[config.mk]
export PLATFORM = asap7
export DESIGN_NAME = fp_mul_norm
export DESIGN_NICKNAME = d
export VERILOG_FILES = /design/src/rtl/fp_mul_pkg.sv /design/src/rtl/fp_round_rne.sv /design/src/rtl/fp_mul_norm.sv
export SDC_FILE = /design/constraint.sdc
export NUM_CORES = 1
export LEC_CHECK = 0
export ABC_AREA = 1
export BUFFER_PORTS_ARGS = -buffer_cell BUFx2_ASAP7_75t_R
export CAP_MARGIN = 20
export CELL_PAD_IN_SITES_DETAIL_PLACEMENT = 0
export CELL_PAD_IN_SITES_GLOBAL_PLACEMENT = 1
export CORE_MARGIN = 2.5
export CORE_UTILIZATION = 47
export CORNER = BC
export CTS_BUF_LIST = BUFx16f_ASAP7_75t_R
export DETAILED_ROUTE_END_ITERATION = 8
export PLACE_DENSITY = 0.89
export SETUP_SLACK_MARGIN = 10.0
export SYNTH_ARGS = -nofsm -noshare
export SYNTH_HDL_FRONTEND = slang
export SYNTH_SLANG_ARGS = --single-unit
[constraint.sdc]
# times in ps, capacitances in fF
create_clock -name clk -period 400 [get_ports clk]
set_clock_uncertainty 10 [all_clocks]
set_input_delay 80 -clock clk [delete_from_list [all_inputs] [get_ports clk]]
set_output_delay 80 -clock clk [all_outputs]
set_load 2 [all_outputs]
[src/rtl/fp_mul_pkg.sv]
// Shared definitions for the FP32 multiplier normalize/round back end:
// operand classes, result flag positions, exponent limits and stage registers.
package fp_mul_pkg;

    typedef enum logic [1:0] {
        NORMAL = 2'd0,
        ZERO   = 2'd1,
        INF    = 2'd2,
        NAN    = 2'd3
    } fp_cls_t;

    // Bit positions within out_state
    localparam int unsigned ST_ZERO = 4;
    localparam int unsigned ST_NAN  = 3;
    localparam int unsigned ST_INF  = 2;
    localparam int unsigned ST_OVF  = 1;
    localparam int unsigned ST_UNF  = 0;

    localparam int BIAS    = 127;
    localparam int EXP_MAX = 255;

    typedef struct packed {
        logic               valid;
        logic               sign;
        logic signed [10:0] e;
        logic [23:0]        mant;
        logic               guard;
        logic               sticky;
        fp_cls_t            cls_a;
        fp_cls_t            cls_b;
    } s1_reg_t;

    typedef struct packed {
        logic        valid;
        logic [31:0] c;
        logic [4:0]  state;
    } s2_reg_t;

endpackage

[src/rtl/fp_round_rne.sv]
// Round-to-nearest-even on a 24-bit mantissa; a carry-out renormalizes to 1.0.
module fp_round_rne (
    input  logic [23:0] mant_i,
    input  logic        guard_i,
    input  logic        sticky_i,
    output logic [23:0] mant_o,
    output logic        carry_o
);

    logic        inc;
    logic [24:0] sum;

    assign inc     = guard_i & (sticky_i | mant_i[0]);
    assign sum     = {1'b0, mant_i} + {24'b0, inc};
    assign carry_o = sum[24];
    assign mant_o  = sum[24] ? 24'h80_0000 : sum[23:0];

endmodule

[src/rtl/fp_mul_norm.sv]
// Two-stage FP32 product normalizer: S1 normalizes, S2 rounds, range-checks and packs.
// Define FP_MUL_NORM_RNE_EN for round-to-nearest-even; otherwise the mantissa is truncated.
module fp_mul_norm
    import fp_mul_pkg::*;
#(
    parameter logic [31:0] QNAN_PATTERN = 32'h7FC0_0000
) (
    input  logic        clk,
    input  logic        rst_n,
    input  logic        in_valid,
    output logic        in_ready,
    input  logic        in_sign,
    input  logic [9:0]  in_exp_sum,
    input  logic [47:0] in_prod,
    input  logic [1:0]  in_cls_a,
    input  logic [1:0]  in_cls_b,
    output logic        out_valid,
    input  logic        out_ready,
    output logic [31:0] out_c,
    output logic [4:0]  out_state
);

    localparam logic signed [10:0] BiasM1 = 11'(BIAS - 1);
    localparam logic signed [10:0] Bias   = 11'(BIAS);
    localparam logic signed [10:0] EMax   = 11'(EXP_MAX);

    s1_reg_t s1_q, s1_d;
    s2_reg_t s2_q, s2_d;

    logic               s2_en;
    logic [23:0]        mant_r;
    logic               carry_r;
    logic signed [10:0] e_r;
    logic               is_nan, is_inf, is_zero;
    logic [31:0]        res_c;
    logic [4:0]         res_st;

    // S2 can take a new value when empty or when its result is leaving
    assign s2_en    = !s2_q.valid | out_ready;
    assign in_ready = s2_en | !s1_q.valid;

    always_comb begin
        s1_d = s1_q;
        if (in_ready) begin
            s1_d.valid = in_valid;
            if (in_valid) begin
                s1_d.sign  = in_sign;
                s1_d.cls_a = fp_cls_t'(in_cls_a);
                s1_d.cls_b = fp_cls_t'(in_cls_b);
                if (in_prod[47]) begin
                    s1_d.mant   = in_prod[47:24];
                    s1_d.guard  = in_prod[23];
                    s1_d.sticky = |in_prod[22:0];
                    s1_d.e      = $signed({1'b0, in_exp_sum}) - BiasM1;
                end else begin
                    s1_d.mant   = in_prod[46:23];
                    s1_d.guard  = in_prod[22];
                    s1_d.sticky = |in_prod[21:0];
                    s1_d.e      = $signed({1'b0, in_exp_sum}) - Bias;
                end
            end
        end
    end

`ifdef FP_MUL_NORM_RNE_EN
    fp_round_rne u_round (
        .mant_i   (s1_q.mant),
        .guard_i  (s1_q.guard),
        .sticky_i (s1_q.sticky),
        .mant_o   (mant_r),
        .carry_o  (carry_r)
    );
`else
    assign mant_r  = s1_q.mant;
    assign carry_r = 1'b0;
`endif

    assign e_r = s1_q.e + $signed({10'b0, carry_r});

    assign is_nan  = (s1_q.cls_a == NAN) | (s1_q.cls_b == NAN) |
                     ((s1_q.cls_a == INF) & (s1_q.cls_b == ZERO)) |
                     ((s1_q.cls_a == ZERO) & (s1_q.cls_b == INF));
    assign is_inf  = (s1_q.cls_a == INF) | (s1_q.cls_b == INF);
    assign is_zero = (s1_q.cls_a == ZERO) | (s1_q.cls_b == ZERO);

    always_comb begin
        res_c  = '0;
        res_st = '0;
        if (is_nan) begin
            res_c          = QNAN_PATTERN;
            res_st[ST_NAN] = 1'b1;
        end else if (is_inf) begin
            res_c          = {s1_q.sign, 8'hFF, 23'b0};
            res_st[ST_INF] = 1'b1;
        end else if (is_zero) begin
            res_c           = {s1_q.sign, 31'b0};
            res_st[ST_ZERO] = 1'b1;
        end else if (e_r >= EMax) begin
            res_c          = {s1_q.sign, 8'hFF, 23'b0};
            res_st[ST_OVF] = 1'b1;
        end else if (e_r <= 11'sd0) begin
            res_c          = {s1_q.sign, 31'b0};
            res_st[ST_UNF] = 1'b1;
        end else begin
            res_c = {s1_q.sign, e_r[7:0], mant_r[22:0]};
        end
    end

    always_comb begin
        s2_d = s2_q;
        if (s2_en) begin
            s2_d.valid = s1_q.valid;
            if (s1_q.valid) begin
                s2_d.c     = res_c;
                s2_d.state = res_st;
            end
        end
    end

    always_ff @(posedge clk or negedge rst_n) begin
        if (!rst_n) begin
            s1_q <= '0;
            s2_q <= '0;
        end else begin
            s1_q <= s1_d;
            s2_q <= s2_d;
        end
    end

    assign out_valid = s2_q.valid;
    assign out_c     = s2_q.c;
    assign out_state = s2_q.state;

endmodule

* Word level (Yosys, flattened, before mapping)
Cells that the tools add are included.
Widths: inputs -> output; s select.
** Cells by class
- Add/sub/neg operators :: 2
- Eq/ne operators :: 6
- $lt $le $gt $ge :: 2
- Reductions and logical operators :: 6
- Multiplexer cells :: 17
- Bitwise operators :: 9
** Operators by type and width (number)
- $mux 31 :: 4
- $mux 37 :: 1
- $mux 32 :: 1
- $reduce_or 23->1 :: 1
- $reduce_or 22->1 :: 1
- $sub 10x7->11 const B :: 2
- $ge 11x9->1 const B :: 1
- $le 11x1->1 const B :: 1
- $eq 2x2->1 const B :: 4
- $mux 1 :: 8
- $or 1x1->1 :: 7
- $eq 2x1->1 const B :: 2
- $mux 2 :: 2
- $reduce_and 2->1 :: 2
- $mux 3 :: 1
- $and 1x1->1 :: 2
- $logic_not 1->1 :: 2
** Word-level totals
- Register bits :: 78
- Output and inout bits :: 39
- Input port bits :: 67
- Logic and storage cells :: 51

* Logic depth before layout (Yosys ltp)
Gate-level depths: netlist (run 1).
- Depth in word-level cells :: 6
- Gate-level depth with buffers :: 7
- Depth with buffers taken out :: 7

* Worst setup path after synthesis (run 1)
OpenSTA, ideal clock, no wires.
- Path type :: input to register
- From :: input in_prod[47]
- To :: register s1_q[37] in the netlist's numbering
- Path slack :: 181.4 ps
- Library setup time :: 14.8 ps
- Stages :: 6
- Path buffers :: 1
- Arrival :: 193.8 ps
- Data required time :: 375.2 ps
- Cell sequence :: BUFx2 -> OAI21x1 -> NOR3x1 -> NAND2x1 -> XOR2x2 -> AO21x1
** On the way
- Longest elaborated chain between the ends :: 1
** RTL lines
- start: declaration :: RTL line fp_mul_norm.sv:14 : input logic [47:0] in_prod,
- $mux 37 :: RTL line fp_mul_norm.sv:50 : if (in_prod[47]) begin
- end signal: assignment :: RTL line fp_mul_norm.sv:122 : s1_q <= '0;
- end signal: assignment :: RTL line fp_mul_norm.sv:125 : s1_q <= s1_d;
- end: declaration :: RTL line fp_mul_norm.sv:27 : s1_reg_t s1_q, s1_d;
No other way between the ends.
A chain may end at the register's enable or synchronous reset.

* Worst setup path in the final report (run 1)
- From :: register s1_q[1] in the netlist's numbering
- To :: register s2_q, in the netlist out_c[23]
** On the way
- Longest elaborated chain between the ends :: 5
- Elaborated cells on any way between the ends :: 13
- Those cells by class :: eq/ne: 3; mux: 3; bitwise: 7
** RTL lines
- $eq 2x1->1 or $eq 2x2->1 (tied branches) :: RTL line fp_mul_norm.sv:81, fp_mul_norm.sv:84, fp_mul_norm.sv:80
- $or 1x1->1, or another cell as far along :: RTL line fp_mul_norm.sv:84 : assign is_zero = (s1_q.cls_a == ZERO) | (s1_q.cls_b == ZERO);
- $mux 31 or $or 1x1->1 (tied branches) :: RTL line fp_mul_norm.sv:95, fp_mul_norm.sv:80
- $mux 31 or $or 1x1->1 (tied branches) :: RTL line fp_mul_norm.sv:92, fp_mul_norm.sv:81
- $mux 32 * :: RTL line fp_mul_norm.sv:89 : if (is_nan) begin
- end signal: assignment :: RTL line fp_mul_norm.sv:123 : s2_q <= '0;
- end signal: assignment :: RTL line fp_mul_norm.sv:126 : s2_q <= s2_d;
- end: declaration :: RTL line fp_mul_norm.sv:28 : s2_reg_t s2_q, s2_d;
Every way passes the cells marked *; elsewhere a longest branch is shown, timed or not.

==> results of run 1 <==
[state kept, by name (all words and copies together) (netlist names)]
signal	cells
s1_q	17
out_state	5
out_c	32
mant_r	23
out_valid	1
[final cells by class]
type,instances,share of cell area [%]
inverter,62,3.80
clock buffer,9,3.91
sequential,78,40.1
clock inverter,7,0.692
tie,78,4.63
timing repair buffer,86,8.66
multi-input combinational,258,35.0
tap,82,3.24
[worst paths after layout]
check                           slack (ps)       from  cells past startpoint    endpoint
worst min register to register          28  out_c[31]                      1   out_c[31]
worst max register to register         149    s1_q[1]                      6   out_c[23]
max in group asynchronous              240      rst_n                      2  mant_r[19]
min in group asynchronous               51      rst_n                      1   out_c[26]
worst max-delay path                   149    s1_q[1]                      6   out_c[23]
worst min-delay path                    28  out_c[31]                      1   out_c[31]
[power by group]
group,switching (µW),internal (µW),total (µW)
clock,131,212,343
combinational,128,81.3,209
sequential,24.8,268,293
[metrics by stage]
stage	utilization, %	setup slack, ps
after floorplan	-	181
after CTS	59.3	151
final	59.3	149
after global placement	56.6	130
after global routing	59.3	136
after detailed placement	56.6	128
[metal layers]
layer	track usage [%]	wire length, µm	vias up	part of all wire, %
M7	0	0	-	0
M3	10.7	577	241	45
M5	2.70	76	0	5.9
M2	12.9	485	2301	37
M6	0	0	0	0
M4	3.07	156	53	12
M1	-	-	1610	-
[worst max-delay path: stages, from the launching register on]
cell and delay, ps:
DFFASRHQNx1_ASAP7_75t_R 46, NAND2x1_ASAP7_75t_R 63, INVx1_ASAP7_75t_R 34, AO21x1_ASAP7_75t_R 28, INVx2_ASAP7_75t_R 22, OAI21x1_ASAP7_75t_R 15
NAND2x1_ASAP7_75t_R 10
[logic make-up after synthesis]
kind of cell	after synthesis
AO/OA/AOI/OAI	116
XOR/XNOR	2
buffers and inverters	86
flip-flops	78
other	1
AND/OR/NAND/NOR	140
[cells in the mapped netlist (3+ instances only)]
library cell | number | share of area [%]
BUFx6f_ASAP7_75t_R | 3 | 0.73
AND3x1_ASAP7_75t_R | 3 | 0.44
BUFx2_ASAP7_75t_R | 19 | 2.3
OAI21x1_ASAP7_75t_R | 16 | 3.1
NAND2x1_ASAP7_75t_R | 22 | 3.2
AND2x2_ASAP7_75t_R | 32 | 4.7
INVx2_ASAP7_75t_R | 4 | 0.39
DFFASRHQNx1_ASAP7_75t_R | 78 | 49
OR4x1_ASAP7_75t_R | 25 | 4.2
OAI22x1_ASAP7_75t_R | 26 | 6.3
INVx1_ASAP7_75t_R | 57 | 4.1
AO21x1_ASAP7_75t_R | 63 | 9.2
NOR2x1_ASAP7_75t_R | 53 | 7.7
AOI21x1_ASAP7_75t_R | 6 | 1.2
==> results.json, run 1 <==
{
  "setup_viol_count_final": 0,
  "avgRoutedWirePerCell_um": 1.96,
  "num_rows": 41,
  "most_common_cell_after_layout_fill_and_taps_aside": "BUFx2_ASAP7_75t_R",
  "grt_pass1_vias": 3893,
  "endpoint_kind": "flop",
  "critPathArrivalTime_ps": 263,
  "grt_max_degree": 42,
  "finalSetupTns_ps": 0,
  "ys_seq_elements": 78,
  "min_period_over_period_pct": 62.7,
  "timing.max_cap.violations": 0,
  "p_leak_uw": 0.0331,
  "io_buffer_count": 82,
  "synth.yosys.warnings": 1,
  "global_route_wire_length_before_repair_um": 2040,
  "cts.repair.resized": 0,
  "floorplan.initialDensity_pct": 48.4,
  "yosys.area_share.simple_pct": 21.5,
  "design.core.area_um2": 124,
  "worst_ep_required_time_ps": 412,
  "routed_via_density": 6.37,
  "numCtsBuffers": 9,
  "remaining_drc_errors": 0,
  "route.antenna.remaining_nets": 0,
  "drive_gt1_share_pct": 25.1,
  "clkSlewWorstSetupHoldPaths_ps": 9,
  "synth.lib_cells_used.distinct": 25,
  "hold_path.class": "reg2reg",
  "final_cell_area_um2": 73.7,
  "pwr_density_cell_nw_per_um2": 11500,
  "boundaryPins": 106,
  "kind_of_start_point_of_the_critical_path": "flop",
  "outcome": "finished clean",
  "worst_ir_drop_vdd_mv": 6.55,
  "grt.overflow.total": 0,
  "cts.htree.levels": 3,
  "hold_violations": 0,
  "drt_iter0_markers": 84,
  "clk-insertion-delay-late_ps": 37,
  "routabilityCongestion": 0.558,
  "synth_compound_gate_area_share_pct": 20.8,
  "cts_hold_repair.buffers": 0,
  "synth_sequential_area_ratio_pct": 49.2,
  "report.final.slew_viol_count": 0,
  "max-slew-margin-rel_pct": 55.7,
  "max-clock-path-buffers": 2,
  "worst-path-max-fanout": 25,
  "layout.area.seq_um2": 29.6,
  "post_route_total_power_uw": 845,
  "fmax_mhz": 3980,
  "final_cell_mix": "BUFx2_ASAP7_75t_R, DFFASRHQNx1_ASAP7_75t_R, TIEHIx1_ASAP7_75t_R, AO21x1_ASAP7_75t_R, INVx1_ASAP7_75t_R",
  "fillerInstances": 698,
  "finish.cell_count_without_fillers": 660,
  "vias": 4205,
  "critical_path_class": "reg2reg",
  "multi_input_area_um2": 25.8,
  "post-cts-setup-buffer-count": 0,
  "tritoncts": "done",
  "dp_cells": 644,
  "root_buf_cell": "BUFx16f_ASAP7_75t_R",
  "synth_adder_area_share_pct": 0,
  "postSynthAreaPerCell_um2": 0.142,
  "synth.cell_area_um2": 60.1,
  "grt.total_usage_pct": 5.94,
  "worst_pin_slew_ps": 142,
  "holdWs_ps": 28.0,
  "grt_setup_unrepaired": "false",
  "drt_wl_total_um": 1300,
  "floorplan.die_area_um2": 266,
  "antenna_cells_inserted": 0,
  "dr.pass1.iters": 4,
  "number_of_clock_sinks": 78,
  "nNetsFinal": 640,
  "die_width_um": 16.3,
  "dpl-instance-area_um2": 70.3,
  "async_s_r_ff_share_synth_pct": 100,
  "synth_comb_area_leader": "simple AND/OR/NAND/NOR gates",
  "share_of_the_synthesized_netlist_area_taken_by_xor_and_xnor_gates_pct": 0.533,
  "dpl_hpwl_um": 955,
  "area_growth_pct": 22.6,
  "post_synth_inst_count": 423,
  "die_h_um": 16.3,
  "timing.final.crit_period_ps": 251,
  "dominantRegCellSynth": "DFFASRHQNx1_ASAP7_75t_R"
}
No activity file was read; power rests on OpenSTA's default activity.
==> run 2: changes to the inputs <==
Settings changed: ABC_AREA 1 to 0, CORE_UTILIZATION 47 to 44, PLACE_DENSITY 0.89 to 0.84.
Clock period 400 ps to 260 ps, I/O delays scaled along.
==> results.json, run 2 <==
{
  "netlist_top_cells_area": "DFFASRHQNx1_ASAP7_75t_R, OAI22x1_ASAP7_75t_R, AOI21x1_ASAP7_75t_R",
  "min_period_over_period_pct": 82.6,
  "max-slew-margin-rel_pct": 76.4,
  "floorplan.die_area_um2": 266,
  "crit_path_end": "in_ready",
  "worst-path-max-fanout": 5,
  "setup_viol_count_final": 0,
  "clkSlewWorstSetupHoldPaths_ps": 8,
  "post-cts-setup-buffer-count": 0,
  "design.core.area_um2": 124,
  "die_h_um": 16.3,
  "final_cell_mix": "BUFx2_ASAP7_75t_R, DFFASRHQNx1_ASAP7_75t_R, TIEHIx1_ASAP7_75t_R, INVx1_ASAP7_75t_R",
  "worstSetupStartpoint": "out_valid",
  "clk-insertion-delay-late_ps": 38,
  "nNetsFinal": 590,
  "r2r_end": "out_c[11]",
  "cellInternalPower_uw": 871,
  "synth_sequential_area_ratio_pct": 52.5,
  "hold_path.class": "in2async",
  "endpoint_kind": "output pin",
  "dominantRegCellSynth": "DFFASRHQNx1_ASAP7_75t_R",
  "drt_iter0_markers": 85,
  "max-clock-path-buffers": 2,
  "critical_path_class": "reg2out",
  "fmax_mhz": 4650,
  "route.antenna.remaining_nets": 0,
  "synth.yosys.warnings": 1,
  "number_of_clock_sinks": 78,
  "grt_pass1_vias": 3544,
  "finalSetupTns_ps": 0,
  "timing.max_cap.violations": 0,
  "root_buf_cell": "BUFx16f_ASAP7_75t_R",
  "synth.cell_area_um2": 56.3,
  "r2r_setup_slack_ps": 54,
  "hold_violations": 0,
  "floorplan.initialDensity_pct": 45.3,
  "io_buffer_count": 82,
  "synth.top_cells.by_count": "DFFASRHQNx1_ASAP7_75t_R, INVx1_ASAP7_75t_R, AOI21x1_ASAP7_75t_R, NAND2x1_ASAP7_75t_R",
  "final_cell_area_um2": 70.4,
  "global_route_wire_length_before_repair_um": 1840,
  "synth.largest_area_cell": "DFFASRHQNx1_ASAP7_75t_R",
  "numCtsBuffers": 9,
  "routed_via_density": 6.22,
  "grt.overflow.total": 0,
  "grt.total_usage_pct": 5.42,
  "grt_max_degree": 50,
  "most_common_cell_after_layout_fill_and_taps_aside": "BUFx2_ASAP7_75t_R",
  "p_leak_uw": 0.0322,
  "dr.pass1.iters": 4,
  "pwr_density_cell_nw_per_um2": 17800,
  "num_rows": 41,
  "dpl_hpwl_um": 907,
  "yosys.cell_count.top_type": "DFFASRHQNx1_ASAP7_75t_R",
  "post_synth_inst_count": 366,
  "postSynthAreaPerCell_um2": 0.154,
  "synth.lib_cells_used.distinct": 29,
  "tritoncts": "done",
  "power.share.clock_pct": 40.8,
  "antenna_cells_inserted": 0,
  "worst_pin_slew_ps": 75.6,
  "critPathArrivalTime_ps": 153,
  "cts.htree.levels": 3,
  "power.share.switching_pct": 30.6,
  "report.final.slew_viol_count": 0,
  "routabilityCongestion": 0.546,
  "kind_of_start_point_of_the_critical_path": "flop",
  "drt_wl_total_um": 1170,
  "synth_top_cell_area_share_pct": 52.5,
  "async_s_r_ff_share_synth_pct": 100,
  "post-route-worst-setup-slack_ps": 45.1,
  "boundaryPins": 106,
  "timing.final.crit_period_ps": 215,
  "remaining_drc_errors": 0,
  "reg2reg_from": "s1_q[3]",
  "power.net_switching_uw": 384,
  "post-place-ws_ps": 51.5,
  "worst_ep_required_time_ps": 198,
  "ys_seq_elements": 78,
  "fillerInstances": 716,
  "area_growth_pct": 25.0,
  "avgRoutedWirePerCell_um": 1.91,
  "die_width_um": 16.3,
  "outcome": "finished clean",
  "reg2reg_depth": 5,
  "p_comb_share_pct": 20.8,
  "cts.repair.resized": 0,
  "p_seq_share_pct": 38.5,
  "cts_hold_repair.buffers": 0,
  "dpl-instance-area_um2": 67.1,
  "drive_gt1_share_pct": 30.7,
  "vias": 3793,
  "grt_setup_unrepaired": "false",
  "worst_ir_drop_vdd_mv": 10.2,
  "largest_reg_flops": 32
}
-- run 2: changes by cell type after synthesis, sizes merged, moves of 8 or more --
cell   delta
AOI21    +24
NAND2     +8
OR4      -22
AND2     -22
OA211    +26
NOR2     -46
OAI21    -11
AO21     -50
-- run 2: power groups by stage --
stage	Sequential (µW)	Clock (µW)	Combinational, µW
2_1_floorplan	483	0	191
5_1_grt	487	531	276
3_5_place_dp	489	0	263
3_3_place_gp	488	0	260
4_1_cts	484	515	263
6_report	483	511	260
-- run 2: how the worst min path moves through the flow --
stage,from,endpoint,depth (start not counted)
4_1_cts,rst_n,s1_q[1],1
5_1_grt,rst_n,out_c[31],1
3_3_place_gp,s1_q[38],s1_q[38],1
2_1_floorplan,rst_n,mant_r[0],0
6_report,rst_n,out_state[2],1
3_5_place_dp,out_state[3],out_state[3],1
-- run 2: layout make-up --
cell class | count | area [µm²] | area share, %
flip-flops and latches | 78 | 29.6 | 42.0
multi-input cells | 198 | 21.8 | 30.9
repair buffers | 91 | 7.06 | 10.0
tie cells | 78 | 3.41 | 4.84
inverters | 67 | 2.93 | 4.16
clock buffers | 9 | 2.89 | 4.10
well taps | 82 | 2.39 | 3.40
clock inverters | 7 | 0.408 | 0.580
-- run 2: per-stage QoR --
stage | instances | power (µW) | hold slack, ps | utilization (%)
after floorplan | 443 | 673 | 25.1 | -
after detailed placement | 594 | 752 | 28.6 | 54.0
after global placement | 594 | 748 | 28.2 | 54.0
final | 610 | 1250 | 14.8 | 56.6
after global routing | 610 | 1290 | 15.3 | 56.6
after CTS | 610 | 1260 | 12.8 | 56.6
-- run 2: cells by family (layout without fill, tap and decap cells) --
family                    after synthesis  in the layout  synth area share [%]
AOI/OAI and AO/OA                     117            117                  24.8
and+or+nand+nor                        76             76                  12.5
buffers and inverters                  89            174                  8.78
xor gates and xnor gates                5              5                  1.42
DFF                                    78             78                  52.5
other                                   1             78                0.0777
-- run 2: critical path: stages (launching register included) --
cell                     delay (ps)
DFFASRHQNx1_ASAP7_75t_R          49
OR3x1_ASAP7_75t_R                29
BUFx3_ASAP7_75t_R                20
BUFx2_ASAP7_75t_R                17
-- run 2: per-layer routing --
| metal | vias up | GRT usage [%] | wire (µm) |
|---|---|---|---|
| M6 | 0 | 0 | 0 |
| M5 | 0 | 3.20 | 95 |
| M2 | 2070 | 11.3 | 415 |
| M7 | - | 0 | 0 |
| M1 | 1458 | - | - |
| M3 | 202 | 9.65 | 521 |
| M4 | 63 | 2.76 | 133 |
==> run 3: changes to the inputs <==
Settings changed: ABC_AREA 0 to 1.
Clock period 260 ps to 220 ps, I/O delays scaled along.
==> results.json, run 3 (synthesized netlist as in run 1, its figures left out) <==
{
  "max-slew-margin-rel_pct": 78.0,
  "fmax_mhz": 4940,
  "numCtsBuffers": 9,
  "kind_of_start_point_of_the_critical_path": "flop",
  "grt_pass1_vias": 4058,
  "global_route_wire_length_before_repair_um": 2060,
  "pwr_density_cell_nw_per_um2": 20300,
  "grt_setup_unrepaired": "false",
  "critPathArrivalTime_ps": 148,
  "tritoncts": "done",
  "number_of_clock_sinks": 78,
  "worst_ep_required_time_ps": 166,
  "boundaryPins": 106,
  "route.antenna.remaining_nets": 0,
  "grt.overflow.total": 0,
  "largest_reg_flops": 32,
  "nNetsFinal": 653,
  "critical_path_class": "reg2out",
  "final_cell_mix": "BUFx2_ASAP7_75t_R, DFFASRHQNx1_ASAP7_75t_R, TIEHIx1_ASAP7_75t_R, AO21x1_ASAP7_75t_R, INVx1_ASAP7_75t_R",
  "io_buffer_count": 82,
  "dr.pass1.iters": 4,
  "vias": 4249,
  "min_period_over_period_pct": 92.0,
  "max-clock-path-buffers": 2,
  "antenna_cells_inserted": 0,
  "routabilityCongestion": 0.541,
  "worst_ir_drop_vdd_mv": 7.52,
  "drive_gt1_share_pct": 25.9,
  "drt_iter0_markers": 89,
  "power.share.clock_pct": 38.9,
  "drt_wl_total_um": 1300,
  "worst_pin_slew_ps": 70.4,
  "floorplan.initialDensity_pct": 45.7,
  "avgRoutedWirePerCell_um": 1.93,
  "p_leak_uw": 0.0342,
  "post-cts-setup-buffer-count": 0,
  "routed_via_density": 6.30,
  "endpoint_kind": "output pin",
  "worst-path-max-fanout": 4,
  "hold_violations": 0,
  "timing.final.crit_period_ps": 202,
  "floorplan.die_area_um2": 279,
  "clkSlewWorstSetupHoldPaths_ps": 8,
  "remaining_drc_errors": 0,
  "report.final.slew_viol_count": 0,
  "cellInternalPower_uw": 1030,
  "area_growth_pct": 24.7,
  "timing.max_cap.violations": 0,
  "num_rows": 42,
  "setup_viol_count_final": 0,
  "root_buf_cell": "BUFx16f_ASAP7_75t_R",
  "dp_cells": 659,
  "finish.cell_count_without_fillers": 674,
  "hold_path.class": "in2async",
  "die_width_um": 16.7,
  "finalSetupTns_ps": 0,
  "cts.htree.levels": 3,
  "power.net_switching_uw": 497,
  "clk-insertion-delay-late_ps": 38,
  "power.share.switching_pct": 32.6,
  "grt_max_degree": 37,
  "design.core.area_um2": 132,
  "p_seq_share_pct": 35.0,
  "die_h_um": 16.7,
  "dpl_hpwl_um": 1000,
  "outcome": "finished clean",
  "grt.total_usage_pct": 5.68,
  "cts.repair.resized": 0,
  "p_comb_share_pct": 26.1,
  "most_common_cell_after_layout_fill_and_taps_aside": "BUFx2_ASAP7_75t_R"
}
## run 3: cell count changes in the layout (fill, tap and decap cells not counted), sizes merged, moves of 8 or more
cell / delta
NAND2: -8
OR4: +22
OAI21: +11
AOI21: -24
AND2: +22
OA211: -26
NOR2: +46
AO21: +50
BUF: +8
## run 3: area by class of cell
type / instances / area, µm²
clock buffers: 9 / 2.89
inverters: 62 / 2.80
multi-input cells: 258 / 25.8
clock inverters: 6 / 0.306
repair buffers: 99 / 7.76
fillers: 734 / 56.7
flip-flops and latches: 78 / 29.6
tie cells: 78 / 3.41
well taps: 84 / 2.45
## run 3: worst paths after layout
kind / from / end / slack, ps / cells after the start
worst max-delay path: out_valid / in_ready / 18 / 4
worst min-delay path: rst_n / out_c[30] / 6 / 1
worst max register to register: out_valid / s1_q[35] / 22 / 7
worst min register to register: out_c[31] / out_c[31] / 29 / 1
max in group asynchronous: rst_n / out_c[19] / 137 / 2
min in group clk: out_ready / out_valid / 7 / 2
## run 3: layer usage
metal	up-vias	part of all wire, %	track usage, %	wire length (µm)
M7	-	0	0	0
M1	1635	-	-	-
M5	2	4.5	2.09	58
M3	253	45	10.3	584
M4	56	12	2.52	159
M2	2303	38	13.0	498
M6	0	0	0	0
## run 3: worst max-delay path, cell delays in order (launching register included)
cell	delay, ps
DFFASRHQNx1_ASAP7_75t_R	48
NOR2x1_ASAP7_75t_R	19
AND2x2_ASAP7_75t_R	23
INVx1_ASAP7_75t_R	7
BUFx2_ASAP7_75t_R	15
## run 3: repair_timing
item / in CTS / in global routing
hold buffers: 0 / 0
setup endpoints to repair: 0 / 1
endpoints found under the hold margin: 0 / 0
## run 3: power groups by stage
stage / clock (µW) / combinational [µW] / sequential (µW)
after floorplan: 0 / 303 / 534
after global placement: 0 / 395 / 539
after detailed placement: 0 / 398 / 539
after CTS: 597 / 400 / 534
after global routing: 613 / 419 / 536
final: 592 / 397 / 533
## run 3: metrics by stage
stage	utilization, %	hold WS, ps	instance area (µm²)	setup slack (ps)	power (µW)
after detailed placement	54.5	28.4	71.8	18.4	938
after floorplan	-	17.1	63.5	29.3	837
final	56.9	6.01	75.0	17.7	1520
after global routing	56.9	5.23	75.0	11.6	1570
after CTS	56.9	4.56	75.0	14.1	1530
after global placement	54.5	28.1	71.8	19.3	933
